`src/rtl/data_to_axi_pkg.sv`:
```
// Shared helpers for the element-to-AXI4S packer.
package data_to_axi_pkg;

   // Width of a counter indexing n slots; never narrower than one bit.
   function automatic int unsigned cnt_width(input int unsigned n);
      return (n > 1) ? $clog2(n) : 1;
   endfunction

endpackage

```
`src/rtl/data_to_axi.sv`:
```
// Packs a single-element stream into AXI4S beats of NUM_ELEMENTS slots each;
// a beat is emitted when full or when an element carries last.
module data_to_axi
   import data_to_axi_pkg::*;
#(
   parameter type         data_t       = logic [31:0],
   parameter int unsigned AXI_WIDTH    = 512,
   parameter int unsigned DATA_WIDTH   = $bits(data_t),
   parameter int unsigned NUM_ELEMENTS = AXI_WIDTH / DATA_WIDTH
) (
   input  logic                   clk,
   input  logic                   rst,
   input  data_t                  in_data_i,
   input  logic                   in_keep_i,
   input  logic                   in_last_i,
   input  logic                   in_valid_i,
   output logic                   in_ready_o,
   output logic [AXI_WIDTH-1:0]   out_tdata_o,
   output logic [AXI_WIDTH/8-1:0] out_tkeep_o,
   output logic                   out_tlast_o,
   output logic                   out_tvalid_o,
   input  logic                   out_tready_i
);

   localparam int unsigned KW = DATA_WIDTH / 8;
   localparam int unsigned BW = AXI_WIDTH / 8;

   if (NUM_ELEMENTS * DATA_WIDTH != AXI_WIDTH) begin : g_chk_width
      $error("data_to_axi: NUM_ELEMENTS * DATA_WIDTH must equal AXI_WIDTH");
   end
   if (DATA_WIDTH % 8 != 0 || DATA_WIDTH != $bits(data_t)) begin : g_chk_data
      $error("data_to_axi: DATA_WIDTH must equal $bits(data_t) and be a multiple of 8");
   end
   if (NUM_ELEMENTS == 0 || (NUM_ELEMENTS & (NUM_ELEMENTS - 1)) != 0) begin : g_chk_pow2
      $error("data_to_axi: NUM_ELEMENTS must be a power of two");
   end

   logic [DATA_WIDTH-1:0] in_bits;
   logic                  accept;
   logic                  complete;
   logic [AXI_WIDTH-1:0]  beat_data;
   logic [BW-1:0]         beat_keep;

   logic [AXI_WIDTH-1:0]  o_data_q, o_data_d;
   logic [BW-1:0]         o_keep_q, o_keep_d;
   logic                  o_last_q, o_last_d;
   logic                  o_valid_q, o_valid_d;

   assign in_bits    = in_data_i;
   assign in_ready_o = !o_valid_q || out_tready_i;
   assign accept     = in_valid_i && in_ready_o;

   if (NUM_ELEMENTS == 1) begin : g_single
      assign complete  = 1'b1;
      assign beat_data = in_bits;
      assign beat_keep = {KW{in_keep_i}};
   end else begin : g_pack
      localparam int unsigned    SW        = cnt_width(NUM_ELEMENTS);
      localparam logic [SW-1:0]  LAST_SLOT = SW'(NUM_ELEMENTS - 1);

      logic [SW-1:0]                            slot_q, slot_d;
      logic [NUM_ELEMENTS-2:0][DATA_WIDTH-1:0]  acc_data_q, acc_data_d;
      logic [NUM_ELEMENTS-2:0]                  acc_keep_q, acc_keep_d;
      logic [AXI_WIDTH-1:0]                     acc_flat;
      logic [NUM_ELEMENTS-1:0]                  keep_flat;

      assign complete  = (slot_q == LAST_SLOT) || in_last_i;
      assign acc_flat  = {{DATA_WIDTH{1'b0}}, acc_data_q};
      assign keep_flat = {1'b0, acc_keep_q};

      // Stale accumulator data above the current slot must not leak into a short beat.
      always_comb begin
         beat_data = '0;
         beat_keep = '0;
         for (int unsigned i = 0; i < NUM_ELEMENTS; i++) begin
            if (i < 32'(slot_q)) begin
               beat_data[i*DATA_WIDTH +: DATA_WIDTH] = acc_flat[i*DATA_WIDTH +: DATA_WIDTH];
               beat_keep[i*KW +: KW]                 = {KW{keep_flat[i]}};
            end else if (i == 32'(slot_q)) begin
               beat_data[i*DATA_WIDTH +: DATA_WIDTH] = in_bits;
               beat_keep[i*KW +: KW]                 = {KW{in_keep_i}};
            end
         end
      end

      always_comb begin
         slot_d     = slot_q;
         acc_data_d = acc_data_q;
         acc_keep_d = acc_keep_q;
         if (accept) begin
            if (complete) begin
               slot_d     = '0;
               acc_keep_d = '0;
            end else begin
               acc_data_d[slot_q] = in_bits;
               acc_keep_d[slot_q] = in_keep_i;
               slot_d             = slot_q + 1'b1;
            end
         end
      end

      always_ff @(posedge clk or posedge rst) begin
         if (rst) begin
            slot_q     <= '0;
            acc_data_q <= '0;
            acc_keep_q <= '0;
         end else begin
            slot_q     <= slot_d;
            acc_data_q <= acc_data_d;
            acc_keep_q <= acc_keep_d;
         end
      end
   end

   // A reload in the same cycle as a drain keeps O valid.
   always_comb begin
      o_data_d  = o_data_q;
      o_keep_d  = o_keep_q;
      o_last_d  = o_last_q;
      o_valid_d = o_valid_q && !out_tready_i;
      if (accept && complete) begin
         o_data_d  = beat_data;
         o_keep_d  = beat_keep;
         o_last_d  = in_last_i;
         o_valid_d = 1'b1;
      end
   end

   always_ff @(posedge clk or posedge rst) begin
      if (rst) begin
         o_data_q  <= '0;
         o_keep_q  <= '0;
         o_last_q  <= 1'b0;
         o_valid_q <= 1'b0;
      end else begin
         o_data_q  <= o_data_d;
         o_keep_q  <= o_keep_d;
         o_last_q  <= o_last_d;
         o_valid_q <= o_valid_d;
      end
   end

   assign out_tdata_o  = o_data_q;
   assign out_tkeep_o  = o_keep_q;
   assign out_tlast_o  = o_last_q;
   assign out_tvalid_o = o_valid_q;

endmodule

```
`config.mk`:
```
export PLATFORM = asap7
export DESIGN_NAME = data_to_axi
export DESIGN_NICKNAME = d
export VERILOG_FILES = /design/src/rtl/data_to_axi_pkg.sv /design/src/rtl/data_to_axi.sv
export SDC_FILE = /design/constraint.sdc
export NUM_CORES = 2
export LEC_CHECK = 0
export BUFFER_PORTS_ARGS = -buffer_cell BUFx2_ASAP7_75t_R
export CAP_MARGIN = 25
export CELL_PAD_IN_SITES_DETAIL_PLACEMENT = 0
export CELL_PAD_IN_SITES_GLOBAL_PLACEMENT = 2
export CORE_ASPECT_RATIO = 0.9
export CORE_MARGIN = 2.5
export CORE_UTILIZATION = 44
export CORNER = BC
export DETAILED_ROUTE_END_ITERATION = 8
export PLACE_DENSITY = 0.94
export SYNTH_ARGS = -nofsm -noshare
export SYNTH_HDL_FRONTEND = slang
export SYNTH_SLANG_ARGS = --single-unit
export TNS_END_PERCENT = 50
```
`constraint.sdc`:
```
# times in ps, capacitances in fF
create_clock -name clk -period 3290 [get_ports clk]
set_input_delay 164.5 -clock clk [delete_from_list [all_inputs] [get_ports clk]]
set_output_delay 164.5 -clock clk [all_outputs]
set_load 0.5 [all_outputs]
```
Yosys cells after proc, flatten, opt, wreduce, memory -nomap -nowiden
Cells that the tools add are included.
{ "word_totals": {"elab_cells": 137, "latch_bits": 0, "ram_bits": 0, "romBits": 0, "n_memories": 0, "ff_bits": 1077} }
{ "op_classes": {"bitwise": 1, "shift": 0, "eq_ne": 16, "reduce_logical": 10, "div": 0, "add_sub_neg": 1, "n_mux": 71, "n_lt_le_gt_ge": 17, "mul": 0} }
{ "op_table": {"columns": ["op", "count"], "rows": [
  ["32-bit two-way mux", 32],
  ["480-bit bitwise mux", 1],
  ["32-bit demux with 4-bit select", 1],
  ["4-bit two-way mux", 32],
  ["4-bit == test (first input constant)", 8],
  ["4-bit less-than comparator (first input constant)", 7],
  ["3-bit by 4-bit == test with 1-bit output (first input constant)", 4],
  ["3-bit by 4-bit less-than comparator with 1-bit output (first input constant)", 4],
  ["15-bit bitwise mux", 1],
  ["15-bit two-way mux", 1],
  ["2-bit by 4-bit == test with 1-bit output (first input constant)", 2],
  ["1-bit by 4-bit less-than comparator with 1-bit output (first input constant)", 2],
  ["2-bit by 4-bit less-than comparator with 1-bit output (first input constant)", 2],
  ["4-bit by 5-bit less-than comparator with 1-bit output (second input constant)", 1],
  ["4-bit by 1-bit adder with 4-bit output (second input constant)", 1],
  ["1-bit demux with 4-bit select", 1],
  ["1-bit by 4-bit == test with 1-bit output (first input constant)", 1],
  ["4-bit == test (second input constant)", 1],
  ["4-bit by 1-bit greater-or-equal comparator with 1-bit output (second input constant)", 1],
  ["1-bit logical AND", 4],
  ["4-bit logical NOT", 1],
  ["1-bit logical NOT", 2],
  ["1-bit logical OR", 2],
  ["1-bit two-way mux", 2],
  ["2 further kinds", 2]
]} }

Logic depth before layout (Yosys ltp)
{ "depth": {"word_depth": 6, "depth_mapped": 8, "depth_no_buf": 4} }

Worst setup path before layout
No wires, ideal clock.
{ "synth_path": {"path_type": "in2out", "start": "input port out_tready_i", "end": "output port in_ready_o", "cell_stages": 1, "path_buffers": 0, "path_slack_ps": 2946.1, "arrival_ps": 179.4, "t_required_ps": 3125.5, "cell_sequence": "OR2x2"} }
{ "synth_between": {"elab_chain_cells": 1} }
{ "synth_rtl": {"columns": ["element", "line_no", "rtl"], "rows": [
  ["start, declared", "data_to_axi.sv:22", "input logic out_tready_i"],
  ["1-bit logical OR", "data_to_axi.sv:50", "assign in_ready_o = !o_valid_q || out_tready_i;"],
  ["end, declared", "data_to_axi.sv:17", "output logic in_ready_o,"]
]} }
No other way between the ends.

==> metrics.txt <==
# TYPE chip_impl_metric gauge
chip_impl_metric{name="grt_first_pass_wirelength",unit="um"} 28840
chip_impl_info{name="synth.top_cells.by_count",value="1033 x INVx1_ASAP7_75t_R, 1029 x DFFASRHQNx1_ASAP7_75t_R, 880 x OA21x2_ASAP7_75t_R"} 1
chip_impl_metric{name="fin_worst_hold_slack",unit="ps"} 39.20
chip_impl_metric{name="final.setup_skew",unit="ps"} 11.00
chip_impl_metric{name="drt_first_iter_violations",unit=""} 1672
chip_impl_metric{name="cts.path.max_buffers",unit=""} 3
chip_impl_metric{name="cts-hold-fix-buffers",unit=""} 0
chip_impl_metric{name="synth_cell_types",unit=""} 29
chip_impl_metric{name="clock-sinks",unit=""} 1029
chip_impl_metric{name="postCtsResizedCells",unit=""} 0
chip_impl_info{name="root_buffer",value="BUFx16f_ASAP7_75t_R"} 1
chip_impl_metric{name="gp_congestion",unit=""} 0.5660
chip_impl_metric{name="hpwl",unit="um"} 12980
chip_impl_metric{name="multiInputGateArea",unit="um2"} 245.8
chip_impl_info{name="synth_area_leader_cell",value="DFFASRHQNx1_ASAP7_75t_R"} 1
chip_impl_info{name="synthFlopType",value="DFFASRHQNx1_ASAP7_75t_R"} 1
chip_impl_metric{name="register_bit_total_from_synthesis",unit=""} 1029
chip_impl_metric{name="drt_drc_violations_left",unit=""} 0
chip_impl_metric{name="timing.final.max_slew_violations",unit=""} 227
chip_impl_metric{name="drv_cap",unit=""} 0
chip_impl_metric{name="grt_max_degree",unit=""} 179
chip_impl_metric{name="synth_warnings",unit=""} 1
chip_impl_metric{name="cts_buffers",unit=""} 54
chip_impl_metric{name="p_leak",unit="uW"} 0.3697
chip_impl_info{name="outcome",value="complete, but fails checks"} 1
chip_impl_metric{name="die_h",unit="um"} 43.40
chip_impl_info{name="critical_path.startpoint_type",value="primary input"} 1
chip_impl_metric{name="hold_violations",unit=""} 0
chip_impl_info{name="synthTopCellsByArea",value="DFFASRHQNx1_ASAP7_75t_R 54%, OA21x2_ASAP7_75t_R 12%, AO221x1_ASAP7_75t_R 7.3%, INVx1_ASAP7_75t_R 6.3%, BUFx2_ASAP7_75t_R 4.3%"} 1
chip_impl_metric{name="initial_core_util",unit="%"} 44.45
chip_impl_metric{name="postCtsSetupBuffers",unit=""} 0
chip_impl_metric{name="drive_above_1_share",unit="%"} 31.15
chip_impl_metric{name="share_of_synthesized_flip_flops_with_an_asynchronous_set_or_reset",unit="%"} 100.0
chip_impl_metric{name="cts.clk_slew.worst_paths",unit="ps"} 16
chip_impl_metric{name="final.setup.tns",unit="ps"} 0
chip_impl_metric{name="period_needed",unit="ps"} 660.1
chip_impl_metric{name="post-synth-top-area-fraction",unit="%"} 54.10
chip_impl_metric{name="viasPerCell",unit=""} 8.086
chip_impl_metric{name="dr_total_vias",unit=""} 52630
chip_impl_metric{name="first_global_vias",unit=""} 43530
chip_impl_metric{name="post_synth.cell_area_avg",unit="um2"} 0.1477
chip_impl_metric{name="global_route.overflow_total",unit=""} 0
chip_impl_metric{name="whs_path_depth",unit=""} 1
chip_impl_metric{name="min_period_over_period",unit="%"} 20.06
chip_impl_metric{name="top_level_ports",unit=""} 617
chip_impl_metric{name="die-area",unit="mm2"} 0.002069
chip_impl_metric{name="areaGrowthSynthToFinish",unit="%"} 13.23
chip_impl_metric{name="tightest_slew",unit="ps"} 396.4
chip_impl_metric{name="wl_per_cell",unit="um"} 3.098
chip_impl_info{name="rsz_0062_raised_after_global_routing",value="no"} 1
chip_impl_metric{name="die_w",unit="um"} 47.67
chip_impl_metric{name="fp-row-count",unit=""} 141
chip_impl_info{name="failed_checks",value="max-slew violations"} 1
chip_impl_info{name="tritoncts",value="built"} 1
chip_impl_metric{name="htreeDepth",unit=""} 2
chip_impl_metric{name="crit_path_max_fanout",unit=""} 119
chip_impl_metric{name="regArea",unit="um2"} 390.1
chip_impl_info{name="path_class",value="in -> async"} 1
chip_impl_metric{name="reg2reg_depth",unit=""} 7
chip_impl_metric{name="power_per_cell_area",unit="mW/mm2"} 1678
chip_impl_metric{name="final_net_count",unit=""} 6147
chip_impl_metric{name="crit_required",unit="ps"} 3386
chip_impl_metric{name="worst_rel_slew_slack",unit="%"} -23.88
chip_impl_metric{name="crit_arrival",unit="ps"} 756
chip_impl_info{name="end_kind",value="asynchronous set/reset pin"} 1
chip_impl_metric{name="placeableCoreArea",unit="mm2"} 0.001622
chip_impl_metric{name="regToRegSetupSlack",unit="ps"} 2744
chip_impl_metric{name="clock.fmax",unit="MHz"} 1515
chip_impl_metric{name="antenna-diode-count",unit=""} 0
chip_impl_metric{name="vdd_drop_max",unit="mV"} 0.7803
chip_impl_metric{name="yosysSeqAreaShare",unit="%"} 54.10
chip_impl_metric{name="drt.antenna.violating_nets",unit=""} 0
chip_impl_metric{name="fillerInstances",unit=""} 8160
chip_impl_metric{name="finalSetupViolations",unit=""} 0
chip_impl_metric{name="clk_latency",unit="ps"} 77
chip_impl_metric{name="placement.io_buffers",unit=""} 616
chip_impl_info{name="worst_hold_path_type",value="reg -> reg"} 1
chip_impl_metric{name="post_synth_instance_area",unit="um2"} 721.0
chip_impl_metric{name="globalRouteTotalUtil",unit="%"} 11.13
chip_impl_metric{name="detailedRoute.firstPassIterationCount",unit=""} 5
chip_impl_info{name="synth_most_common_cell",value="INVx1_ASAP7_75t_R"} 1
chip_impl_metric{name="drt_wl_total",unit="um"} 20160
chip_impl_metric{name="gate_count_post_synth",unit=""} 4881
==> where the power goes <==
part | switching, uW | leakage [uW] | total (uW) | internal, uW
registers | 35.3 | 0.121 | 564 | 529
clock network | 171 | 0.0295 | 428 | 256
logic | 184 | 0.219 | 378 | 194
total | 390 | 0.370 | 1370 | 979
==> per-stage QoR <==
stage | worst slack [ps] | total power, uW | util [%] | cell area [um2] | std cells
after floorplan | 1133 | 897.3 | - | 766.0 | 5909
after global placement | 2686 | 946.8 | 48.48 | 786.3 | 6404
after detailed placement | 2725 | 950.1 | 48.49 | 786.6 | 6405
after CTS | 2801 | 1373 | 50.31 | 816.1 | 6507
after global routing | 2673 | 1409 | 50.33 | 816.4 | 6508
final | 2630 | 1370 | 50.33 | 816.4 | 6508
==> per-layer routing <==
metal,up-vias,global-route usage (%),wire length (um)
M7,-,0,0
M6,0,0,11
M5,6,2.200,660
M4,529,4.251,3098
M3,4635,21.24,9283
M2,30030,27.23,7106
M1,17430,-,-
==> cell usage in the layout (no fill, tap or decap), types with 4 or more instances in the layout <==
master                   count
BUFx16f_ASAP7_75t_R          6
INVx4_ASAP7_75t_R            4
AOI21x1_ASAP7_75t_R         36
AND3x1_ASAP7_75t_R          38
DFFASRHQNx1_ASAP7_75t_R   1029
NAND2x2_ASAP7_75t_R          7
INVx3_ASAP7_75t_R            8
OA21x2_ASAP7_75t_R         880
AO221x1_ASAP7_75t_R        363
AND2x2_ASAP7_75t_R          43
INVx5_ASAP7_75t_R            4
OA31x2_ASAP7_75t_R          33
AND4x1_ASAP7_75t_R           6
NAND2x1_ASAP7_75t_R        269
BUFx24_ASAP7_75t_R          52
AO21x1_ASAP7_75t_R         268
BUFx12_ASAP7_75t_R           6
OA211x2_ASAP7_75t_R        101
OR3x1_ASAP7_75t_R          103
BUFx3_ASAP7_75t_R           34
AO32x1_ASAP7_75t_R          45
TIEHIx1_ASAP7_75t_R       1029
BUFx8_ASAP7_75t_R            9
OR2x2_ASAP7_75t_R           73
INVx1_ASAP7_75t_R         1031
BUFx6f_ASAP7_75t_R          14
NOR2x1_ASAP7_75t_R           7
OAI21x1_ASAP7_75t_R          5
BUFx2_ASAP7_75t_R          632
==> worst max-delay path, cell delays in order <==
cell and delay, ps:
BUFx2_ASAP7_75t_R 13, INVx3_ASAP7_75t_R 27, BUFx6f_ASAP7_75t_R 40, BUFx3_ASAP7_75t_R 79, BUFx6f_ASAP7_75t_R 41, BUFx6f_ASAP7_75t_R 46
==> cell families (layout without fill, tap and decap cells) <==
logic type             after synthesis  in the layout  synth area share [%]
AO/OA/AOI/OAI                     1735           1735                 27.14
buffers and inverters             1555           1801                 11.85
flip-flops                        1029           1029                 54.10
AND/OR/NAND/NOR                    561            561                 6.902
other                                1           1029              0.006067
==> area by class of cell <==
class / count / area share, %
Inverter: 1033 / 5.540
Tap cell: 353 / 1.261
Clock inverter: 15 / 0.1554
Clock buffer: 87 / 3.461
Tie cell: 1029 / 5.513
Timing Repair Buffer: 666 / 6.183
Multi-Input combinational cell: 2296 / 30.11
Sequential cell: 1029 / 47.78
==> worst paths after layout <==
path,from,end
min in group asynchronous,rst,out_tdata_o[218]
worst min register to register,out_tdata_o[226],out_tdata_o[226]
worst max register to register,g_pack.slot_q[3],out_tdata_o[6]
worst max-delay path,rst,out_tdata_o[450]
max in group clk,out_tready_i,out_tdata_o[6]
worst min-delay path,out_tdata_o[226],out_tdata_o[226]
==> state kept, by name, summed over array words and instances, names as in the netlist <==
register / cells
out_tlast_o: 1
out_tkeep_o: 16
out_tdata_o: 512
out_tvalid_o: 1
g_pack.acc_data_q: 480
g_pack.acc_keep_q: 15
g_pack.slot_q: 4
No activity file was read; power rests on OpenSTA's default activity.
